===== src/rtl/netlist_seq_pkg.sv =====
// Shared types and defaults for the HelloWorld netlist stimulus sequencer.
package netlist_seq_pkg;

  localparam int IN_W_DEF  = 3;
  localparam int OUT_W_DEF = 16;
  localparam int ERR_W     = 8;
  localparam logic [ERR_W-1:0] ERR_MAX = '1;

  typedef enum logic [2:0] {
    IDLE,
    RST,
    APPLY,
    SETTLE,
    SAMPLE,
    DONE
  } state_e;

endpackage


===== src/rtl/netlist_seq_vector_mem.sv =====
// Vector table: one synchronous write port, one asynchronous read port.
module netlist_seq_vector_mem
  import netlist_seq_pkg::*;
#(
  parameter int DEPTH = 16,
  parameter int W     = IN_W_DEF + 2 * OUT_W_DEF
) (
  input  logic                     clk,
  input  logic                     we,
  input  logic [$clog2(DEPTH)-1:0] waddr,
  input  logic [W-1:0]             wdata,
  input  logic [$clog2(DEPTH)-1:0] raddr,
  output logic [W-1:0]             rdata
);

  logic [W-1:0] mem_q [DEPTH];

  // Contents are deliberately left unreset; the host programs them before a run.
  always_ff @(posedge clk) begin
    if (we) mem_q[waddr] <= wdata;
  end

  assign rdata = mem_q[raddr];

endmodule


===== src/rtl/netlist_stimulus_sequencer.sv =====
// Applies a programmed table of input vectors to the HelloWorld netlist and
// checks its FINAL_OUTPUT pins against masked expected values.
module netlist_stimulus_sequencer
  import netlist_seq_pkg::*;
#(
  parameter int IN_W          = IN_W_DEF,
  parameter int OUT_W         = OUT_W_DEF,
  parameter int DEPTH         = 16,
  parameter int SETTLE_CYCLES = 2,
  parameter int RESET_CYCLES  = 2
) (
  input  logic                     bertaClock,
  input  logic                     global_reset,
  input  logic                     cfg_we,
  input  logic [$clog2(DEPTH)-1:0] cfg_addr,
  input  logic [IN_W-1:0]          cfg_stim,
  input  logic [OUT_W-1:0]         cfg_exp,
  input  logic [OUT_W-1:0]         cfg_mask,
  input  logic [$clog2(DEPTH):0]   num_vectors,
  input  logic                     start,
  input  logic                     abort,
  output logic                     busy,
  output logic                     done,
  output logic                     pass,
  output logic                     dut_reset,
  output logic [IN_W-1:0]          dut_in,
  input  logic [OUT_W-1:0]         dut_out,
  output logic [ERR_W-1:0]         err_count,
  output logic [$clog2(DEPTH)-1:0] first_err_idx,
  output logic [OUT_W-1:0]         first_err_data
);

  localparam int AW      = $clog2(DEPTH);
  localparam int NW      = AW + 1;
  localparam int ENT_W   = IN_W + 2 * OUT_W;
  localparam int CNT_MAX = (RESET_CYCLES > SETTLE_CYCLES) ? RESET_CYCLES : SETTLE_CYCLES;
  localparam int CNT_W   = $clog2(CNT_MAX + 1);
  localparam logic [CNT_W-1:0] RST_LOAD    = CNT_W'(RESET_CYCLES - 1);
  localparam logic [CNT_W-1:0] SETTLE_LOAD = CNT_W'(SETTLE_CYCLES - 1);

  state_e             state_q, state_d;
  logic [CNT_W-1:0]   cnt_q, cnt_d;
  logic [AW-1:0]      idx_q, idx_d;
  logic [NW-1:0]      n_q, n_d;
  logic [IN_W-1:0]    dut_in_q, dut_in_d;
  logic [ERR_W-1:0]   err_q, err_d;
  logic [AW-1:0]      fidx_q, fidx_d;
  logic [OUT_W-1:0]   fdata_q, fdata_d;
  logic               pass_q, pass_d;

  logic [ENT_W-1:0]   entry;
  logic [IN_W-1:0]    stim_rd;
  logic [OUT_W-1:0]   exp_rd, mask_rd;
  logic [NW-1:0]      n_start;
  logic               last_vec;
  logic               mismatch;

  netlist_seq_vector_mem #(.DEPTH(DEPTH), .W(ENT_W)) u_mem (
    .clk   (bertaClock),
    .we    (cfg_we && (state_q == IDLE)),
    .waddr (cfg_addr),
    .wdata ({cfg_stim, cfg_exp, cfg_mask}),
    .raddr (idx_q),
    .rdata (entry)
  );

  assign stim_rd  = entry[ENT_W-1 -: IN_W];
  assign exp_rd   = entry[2*OUT_W-1 -: OUT_W];
  assign mask_rd  = entry[OUT_W-1:0];
  assign n_start  = (num_vectors > NW'(DEPTH)) ? NW'(DEPTH) : num_vectors;
  assign last_vec = ({1'b0, idx_q} == (n_q - NW'(1)));

  always_comb begin
    state_d  = state_q;
    cnt_d    = cnt_q;
    idx_d    = idx_q;
    n_d      = n_q;
    dut_in_d = dut_in_q;
    err_d    = err_q;
    fidx_d   = fidx_q;
    fdata_d  = fdata_q;
    pass_d   = pass_q;
    mismatch = |((dut_out ^ exp_rd) & mask_rd);
    case (state_q)
      IDLE: begin
        if (start) begin
          n_d      = n_start;
          idx_d    = '0;
          err_d    = '0;
          fidx_d   = '0;
          fdata_d  = '0;
          pass_d   = 1'b0;
          dut_in_d = '0;
          cnt_d    = RST_LOAD;
          state_d  = RST;
        end
      end
      RST: begin
        if (cnt_q == '0) state_d = (n_q == '0) ? DONE : APPLY;
        else             cnt_d = cnt_q - CNT_W'(1);
      end
      APPLY: begin
        dut_in_d = stim_rd;
        cnt_d    = SETTLE_LOAD;
        state_d  = SETTLE;
      end
      SETTLE: begin
        if (cnt_q == '0) state_d = SAMPLE;
        else             cnt_d = cnt_q - CNT_W'(1);
      end
      SAMPLE: begin
        // err_q is zero only before the first mismatch because it saturates, never wraps.
        if (mismatch) begin
          if (err_q != ERR_MAX) err_d = err_q + ERR_W'(1);
          if (err_q == '0) begin
            fidx_d  = idx_q;
            fdata_d = dut_out;
          end
        end
        if (last_vec) state_d = DONE;
        else begin
          idx_d   = idx_q + AW'(1);
          state_d = APPLY;
        end
      end
      DONE: begin
        pass_d  = (err_q == '0);
        state_d = IDLE;
      end
      default: state_d = IDLE;
    endcase
    // Abort discards whatever this cycle would have recorded, including a SAMPLE result.
    if (abort && (state_q != IDLE)) begin
      state_d  = IDLE;
      dut_in_d = '0;
      pass_d   = 1'b0;
      idx_d    = idx_q;
      err_d    = err_q;
      fidx_d   = fidx_q;
      fdata_d  = fdata_q;
    end
  end

  always_ff @(posedge bertaClock or negedge global_reset) begin
    if (!global_reset) begin
      state_q  <= IDLE;
      cnt_q    <= '0;
      idx_q    <= '0;
      n_q      <= '0;
      dut_in_q <= '0;
      err_q    <= '0;
      fidx_q   <= '0;
      fdata_q  <= '0;
      pass_q   <= 1'b0;
    end else begin
      state_q  <= state_d;
      cnt_q    <= cnt_d;
      idx_q    <= idx_d;
      n_q      <= n_d;
      dut_in_q <= dut_in_d;
      err_q    <= err_d;
      fidx_q   <= fidx_d;
      fdata_q  <= fdata_d;
      pass_q   <= pass_d;
    end
  end

  assign busy           = (state_q != IDLE);
  assign done           = (state_q == DONE) && !abort;
  assign dut_reset      = (state_q == RST);
  assign dut_in         = dut_in_q;
  assign pass           = pass_q;
  assign err_count      = err_q;
  assign first_err_idx  = fidx_q;
  assign first_err_data = fdata_q;

endmodule

===== config.mk =====
export PLATFORM = asap7
export DESIGN_NAME = netlist_stimulus_sequencer
export DESIGN_NICKNAME = d
export VERILOG_FILES = /design/src/rtl/netlist_seq_pkg.sv /design/src/rtl/netlist_seq_vector_mem.sv /design/src/rtl/netlist_stimulus_sequencer.sv
export SDC_FILE = /design/constraint.sdc
export NUM_CORES = 1
export LEC_CHECK = 0
export BUFFER_PORTS_ARGS = -buffer_cell BUFx4_ASAP7_75t_R
export CAP_MARGIN = 20
export CORE_ASPECT_RATIO = 0.75
export CORE_MARGIN = 1.2
export CORE_UTILIZATION = 62
export CORNER = BC
export CTS_CLUSTER_SIZE = 30
export DETAILED_ROUTE_END_ITERATION = 12
export PLACE_DENSITY_LB_ADDON = 0.12
export SLEW_MARGIN = 25
export SYNTH_ARGS = -nofsm -noshare
export SYNTH_HDL_FRONTEND = slang
export SYNTH_SLANG_ARGS = --single-unit

===== constraint.sdc =====
# times in ps, capacitances in fF
create_clock -name bertaClock -period 365 [get_ports bertaClock]
set_input_delay 0 -clock bertaClock [delete_from_list [all_inputs] [get_ports bertaClock]]
set_output_delay 0 -clock bertaClock [all_outputs]
set_load 1 [all_outputs]

==> impl_metrics.csv, run 1 <==
group,metric,value,unit
yosys,synth_seq_cells,606,
worst_hold_path,whs_path_depth,6,
final_layout,fin_nets,3667,
worst_setup_path,crit_required,427,ps
yosys,synth_top_area_cell,"DFFHQNx1",
clocking,cts_made_buffers,29,
floorplan,die_h,24.7,um
sta,period_needed,383,ps
detailed_routing,num_vias,30400,
sta,drv_slew,0,
worst_setup_path,reg2reg_to,"first_err_data[13]",
power_and_ir_drop,leakage,0.289,uW
worst_setup_path,path_class,"register to register",
placement,post-place-ws,-2.19,ps
final_layout,stdcell_area,461,um^2
grt,grt_pass1_wl,14900,um
yosys,syn_avg_cell_area,0.127,um^2
yosys,ys_warn_count,1,
final_layout,drive_gt1_frac,0.279,
power_and_ir_drop,irDropWorstVdd,0.00882,V
power_and_ir_drop,power_frac_comb,0.397,
sta,finalCritPeriodShare,1.05,
yosys,yosysSeqAreaShare,0.439,
worst_hold_path,worstHoldStart,"cfg_stim[1]",
sta,finalSetupViolations,28,
sta,skew,12.3,ps
power_and_ir_drop,power_frac_clock,0.135,
floorplan,die-area,795,um^2
sta,tightest_slew,175,ps
detailed_routing,vias_per_cell,7.94,
grt,grt_start_max_net_pins,49,
detailed_routing,drcViolationCount,0,
power_and_ir_drop,pwr-share-seq,0.468,
yosys,synth_area_leaders,"DFFHQNx1, AO21x1, NOR2x1",
worst_hold_path,min_to,"u_mem.mem_q[1][33]",
floorplan,design.core.area,658,um^2
yosys,synth-main-ff-cell,"DFFHQNx1",
placement,place_congestion,0.598,
worst_setup_path,r2r_start,"idx_q[1]",
sta,hold_viol,0,
detailed_routing,drtIter0Drc,819,
worst_hold_path,hold_class,"input port to register",
placement,dp_hpwl,6450,um
detailed_routing,wl,10000,um
worst_setup_path,arrival,445,ps
clocking,clk_latency,83,ps
sta,fin_ws,-17.8,ps
clocking,cts_buffer_depth,3,
yosys,synth_top_cell_area_share,0.396,
final_layout,n_fill_cell,3190,
worst_setup_path,crit_start,"idx_q[1]",
floorplan,initial_core_util,0.626,
grt,overflow,0,
sta,rsz0062_at_grt,"true",
final_layout,multi_input_area,200,um^2
worst_setup_path,start_kind,"register",
clocking,htree_levels,1,
yosys,synth_most_common_cell,"AO21x1",
floorplan,num_rows,82,
sta,slew_headroom,0.453,
grt,grt_pass1_vias,26800,
power_and_ir_drop,sw_frac_of_total,0.318,
final_layout,insertedDiodeCount,0,
detailed_routing,wire_per_inst,2.61,um
run_status,outcome,"finished with violations",
placement,portBuffers,99,
sta,clock.fmax,2610,MHz
detailed_routing,first_pass_iters,6,
worst_setup_path,reg2reg_slack,-18,ps
run_status,failed_checks,"negative setup slack",
yosys,yosysUniqueCellTypes,39,
detailed_routing,detail-route-antenna-nets,0,
clocking,clk_pin_slew,16,ps
yosys,ys_top_cells_by_count,"AO21x1, NOR2x1, DFFHQNx1",
floorplan,fp.dieW,32.2,um
final_layout,regArea,181,um^2
yosys,synthArstFlopShare,0.0759,
flow_run,drv_cap,0,
clocking,cts_root_buf,"BUFx8",
power_and_ir_drop,p_switching,3950,uW
worst_setup_path,rr_worst_depth,12,
power_and_ir_drop,power_density,27000,mW/mm^2
grt,grt_usage,0.146,
final_layout,syn_to_final_growth,11.8,%
power_and_ir_drop,p_int,8480,uW
yosys,syn_inst,3232,
worst_setup_path,critPathMaxFanout,37,
worst_setup_path,setup.worst_path.end_class,"register",
placement,dpl_cell_area,423,um^2
floorplan,io_pins,100,
clocking,tritoncts,"built",
clocking,cts.sinks,606,
yosys,synth_area,412,um^2
## critical path: stages (launching register included)
cell	delay, ps
DFFASRHQNx1	46
BUFx6f	21
BUFx10	22
OA211x2	40
OR3x1	25
AND3x1	14
OA211x2	21
OR5x1	38
OR4x1	31
AO211x2	30
BUFx3	21
NAND2x2	14
AO21x2	21
## worst max-delay path by stage
stage | end | slack (ps) | cells past startpoint
after floorplan | first_err_data[10] | 38 | 13
after global placement | first_err_data[10] | -2 | 11
after detailed placement | first_err_data[6] | -2 | 12
after CTS | first_err_data[1] | 0.4 | 15
after global routing | first_err_data[13] | -17 | 12
final | first_err_data[13] | -18 | 12
## power by group through the flow
stage          combinational (uW)  clock, uW  sequential [uW]
2_1_floorplan                4170          0             5780
3_3_place_gp                 4560          0             5880
3_5_place_dp                 4630          0             5900
4_1_cts                      4850       1680             5810
5_1_grt                      5120       1740             5880
6_report                     4930       1680             5820
## repair_timing
| action | 4_1_cts | 5_1_grt |
|---|---|---|
| setup endpoints to repair | 27 | 28 |
| resized for setup | 7 | 13 |
| gates cloned | 3 | 2 |
| hold buffers | 320 | 3 |
| endpoints found under the hold margin | 643 | 3 |
| pin swaps | 5 | 28 |
| setup buffers | 11 | 6 |
## per-layer routing
layer  wire, um  global-route usage
M2         3650               0.371
M3         4760               0.295
M4         1330              0.0233
M5          255              0.0205
M6            1                   0
M7            0                   0
## logic make-up after synthesis
group	share of synthesized area
DFF	0.439
other	0.000106
xor gates and xnor gates	0.0109
AOI/OAI and AO/OA	0.235
and+or+nand+nor	0.238
buffers and inverters	0.0771
## placed cells by master, fill, tap and decap left out, types with 6 or more instances in the layout
cell type | Yosys | routed
AND2x2 | 44 | 44
AND3x1 | 31 | 27
AND4x1 | 29 | 29
AO21x1 | 608 | 608
AO21x2 | 19 | 19
AO33x2 | 30 | 30
AOI211x1 | 7 | 7
AOI21x1 | 12 | 12
BUFx16f | 0 | 26
BUFx2 | 235 | 334
BUFx3 | 22 | 74
BUFx4 | 0 | 100
BUFx6f | 7 | 57
DFFASRHQNx1 | 46 | 46
DFFHQNx1 | 560 | 560
INVx1 | 254 | 254
NAND2x1 | 302 | 302
NOR2x1 | 573 | 573
NOR3x1 | 6 | 6
OA211x2 | 210 | 210
OA21x2 | 27 | 27
OAI21x1 | 32 | 32
OR2x2 | 20 | 20
OR3x1 | 83 | 82
OR4x1 | 11 | 11
TIEHIx1 | 1 | 46
XNOR2x2 | 17 | 17
XOR2x2 | 10 | 10
## sequential cells by signal (all words and copies together) (netlist names)
| name | count |
|---|---|
| pass | 1 |
| err_count | 8 |
| state_q | 3 |
| cnt_q | 2 |
| first_err_idx | 4 |
| first_err_data | 16 |
| dut_in | 3 |
| idx_q | 4 |
| u_mem.mem_q | 560 |
| n_q | 5 |
## area by class of cell
type | count | area share
clock buffer | 45 | 0.0231
tie | 46 | 0.00437
multi-input combinational | 2103 | 0.434
tap | 206 | 0.0130
timing repair buffer | 560 | 0.108
inverter | 256 | 0.0244
clock inverter | 6 | 0.00120
sequential | 606 | 0.392
## through the flow
step | TNS [ps] | hold slack, ps | std cells | utilization | power (uW)
2_1_floorplan | 0 | -16.9 | 3277 | - | 9950
3_3_place_gp | -43.9 | 19.6 | 3432 | 0.643 | 10400
3_5_place_dp | -33.0 | 19.4 | 3432 | 0.643 | 10500
4_1_cts | 0 | 0.248 | 3817 | 0.698 | 12300
5_1_grt | -293 | 1.23 | 3828 | 0.701 | 12700
6_report | -312 | 2.00 | 3828 | 0.701 | 12400
No activity file was read; power rests on OpenSTA's default activity.
==> run 2, diff against run 1 <==
--- a/config.mk
+++ b/config.mk
@@ -5,6 +5,7 @@
 export SDC_FILE = /design/constraint.sdc
 export NUM_CORES = 1
 export LEC_CHECK = 0
+export ABC_CLOCK_PERIOD_IN_PS = 360
 export BUFFER_PORTS_ARGS = -buffer_cell BUFx4_ASAP7_75t_R
 export CAP_MARGIN = 20
 export CORE_ASPECT_RATIO = 0.75
@@ -13,7 +14,7 @@
 export CORNER = BC
 export CTS_CLUSTER_SIZE = 30
 export DETAILED_ROUTE_END_ITERATION = 12
-export PLACE_DENSITY_LB_ADDON = 0.12
+export PLACE_DENSITY_LB_ADDON = 0.15
 export SLEW_MARGIN = 25
 export SYNTH_ARGS = -nofsm -noshare
 export SYNTH_HDL_FRONTEND = slang
==> constraint.sdc (replaced) <==
# times in ps, capacitances in fF
create_clock -name bertaClock -period 360 [get_ports bertaClock]
set_input_delay 0 -clock bertaClock [delete_from_list [all_inputs] [get_ports bertaClock]]
set_output_delay 0 -clock bertaClock [all_outputs]
set_load 1 [all_outputs]
==> run 2 against run 1 <==
Net effect:
- the run still ends with negative setup slack unresolved
- combinational power increased by 2%
- critical path depth did not move
- sequential power is 1% higher
- clock power increased by 15%
- via count increased by 1.3%
- design area rose by 1.3%
- hold slack worse by 1.5 ps
- total power up 3.8%
- flip-flop and latch count stayed put
- setup slack better by 6.6 ps
- non-clock buffer count increased by 14
- critical path type unchanged
==> impl_metrics.csv, run 2 (synthesis gave the netlist of run 1 again) <==
group,metric,value,unit
clocking,clk_pin_slew,20,ps
placement,dpl_cell_area,426,um^2
final_layout,stdcell_area,467,um^2
clocking,htree_levels,1,
sta,finalCritPeriodShare,1.03,
final_layout,stdcell_count,3846,
worst_setup_path,arrival,432,ps
final_layout,regMostFlops,"u_mem.mem_q",
clocking,tritoncts,"built",
final_layout,final_cell_mix,"AO21x1, NOR2x1, DFFHQNx1",
clocking,clk_latency,81,ps
detailed_routing,wl_m4,1450,um
detailed_routing,m3_length,4940,um
grt,grt_start_max_net_pins,49,
detailed_routing,detail-route-antenna-nets,0,
floorplan,num_rows,82,
detailed_routing,wl_m2,3670,um
final_layout,largest_reg_flops,560,
floorplan,io_pins,100,
worst_setup_path,crit_required,421,ps
grt,grt_pass1_vias,27300,
worst_setup_path,cpLargestDelayFamily,"compound AO/OA/AOI/OAI gates",
placement,place_congestion,0.611,
detailed_routing,first_pass_iters,4,
worst_setup_path,critPathMaxFanout,18,
floorplan,die_h,24.7,um
worst_setup_path,setup.worst_path.end_class,"register",
sta,rsz0062_at_grt,"true",
final_layout,regArea,181,um^2
final_layout,insertedDiodeCount,0,
placement,placed_cells,3453,
final_layout,drive_gt1_frac,0.282,
final_layout,fin_nets,3683,
final_layout,n_fill_cell,3166,
sta,drv_slew,0,
worst_setup_path,start_kind,"register",
worst_setup_path,path_class,"register to register",
grt,grt_usage,0.150,
sta,finalSetupViolations,28,
worst_setup_path,critPathBufInv,3,
final_layout,syn_to_final_growth,13.3,%
detailed_routing,vias_per_cell,8.01,
sta,tightest_slew,160,ps
flow_run,drv_cap,0,
run_status,outcome,"finished with violations",
grt,overflow,0,
run_status,failed_checks,"negative setup slack",
placement,dp_hpwl,6610,um
final_layout,final_common_cell,"AO21x1",
worst_hold_path,hold_class,"input port to register",
clocking,cts_buffer_depth,3,
clocking,cts_made_buffers,30,
floorplan,initial_core_util,0.626,
power_and_ir_drop,irDropWorstVdd,0.0108,V
clocking,cts_root_buf,"BUFx8",
floorplan,die-area,795,um^2
detailed_routing,drcViolationCount,0,
sta,period_needed,371,ps
detailed_routing,num_vias,30800,
clocking,cts.sinks,606,
detailed_routing,wire_per_inst,2.68,um
power_and_ir_drop,power_density,27600,mW/mm^2
placement,portBuffers,99,
worst_setup_path,cp_slowest_cell,"DFFASRHQNx1",
floorplan,design.core.area,658,um^2
worst_setup_path,cp_slowest_stage_delay,44,ps
detailed_routing,drtIter0Drc,800,
sta,fin_ws,-11.1,ps
sta,clock.fmax,2690,MHz
final_layout,multi_input_area,200,um^2
power_and_ir_drop,leakage,0.299,uW
floorplan,fp.dieW,32.2,um
grt,grt_pass1_wl,15400,um
sta,skew,10.6,ps
sta,hold_viol,0,
worst_setup_path,path_cells,"BUFx6f > INVx4 > BUFx3 > AO211x2 > OA211x2 > OA21x2 > OA211x2 > OR5x1 > OR4x1 > AO211x2 > NAND2x1 > AO21x2",
sta,slew_headroom,0.501,
detailed_routing,wl,10300,um
## run 2: changes by cell type in the layout (fill, tap and decap cells not counted), sizes merged
cell	before	now
INV	262	265
NAND2	306	307
CKINVDC	0	1
BUF	605	618
## run 2: tightest hold or removal path, stage by stage
cell,delay (ps)
BUFx2,11
BUFx2,12
BUFx2,12
BUFx4,20
BUFx2,15
AND4x1,10
AO21x2,14
## run 2: repair_timing
action                     in CTS  in global routing
hold buffers                  319                  2
hold endpoints to repair      644                  2
cloned                          2                  6
pin swaps                       0                 15
setup buffers                   2                  8
setup endpoints to repair      28                 28
resized for setup               5                 30
## run 2: through the flow
| stage | utilization | hold WS, ps | total power, uW | worst slack [ps] | setup TNS, ps |
|---|---|---|---|---|---|
| after global placement | 0.647 | 19.4 | 10600 | -15.6 | -370 |
| final | 0.710 | 0.463 | 12900 | -11.1 | -202 |
| after detailed placement | 0.647 | 19.4 | 10700 | -16.9 | -406 |
| after floorplan | - | -16.9 | 10100 | 32.8 | 0 |
| after CTS | 0.705 | 0.0498 | 12800 | -0.585 | -2.39 |
| after global routing | 0.710 | 0.240 | 13200 | -11.5 | -252 |
## run 2: area by class of cell
class / count / area share
Clock buffer: 44 / 0.0271
Timing Repair Buffer: 574 / 0.114
Sequential cell: 606 / 0.387
Clock inverter: 10 / 0.00247
Tie cell: 46 / 0.00431
Tap cell: 206 / 0.0129
Inverter: 256 / 0.0241
Multi-Input combinational cell: 2104 / 0.428
## run 2: path summary, 6_finish.rpt
| path | from | slack (ps) | endpoint | depth (start not counted) |
|---|---|---|---|---|
| min reg2reg | cnt_q[1] | 41 | cnt_q[1] | 1 |
| max | idx_q[0] | -11 | first_err_data[8] | 12 |
| max in group asynchronous | global_reset | 321 | dut_in[0] | 5 |
| max reg2reg | idx_q[0] | -11 | first_err_data[8] | 12 |
| min | dut_out[9] | 0.5 | first_err_data[9] | 7 |
| min in group asynchronous | global_reset | 0.9 | first_err_data[13] | 5 |
## run 2: layer usage
metal	share of wire	global-route usage	vias up
M1	-	-	11400
M2	0.36	0.371	16800
M3	0.48	0.306	2387
M4	0.14	0.0336	227
M5	0.022	0.0213	2
M6	0.00029	0	0
M7	0	0	-
## run 2: where the power goes
group / switching, uW / internal, uW
clock network: 919 / 1020
logic: 2080 / 2970
registers: 1080 / 4820
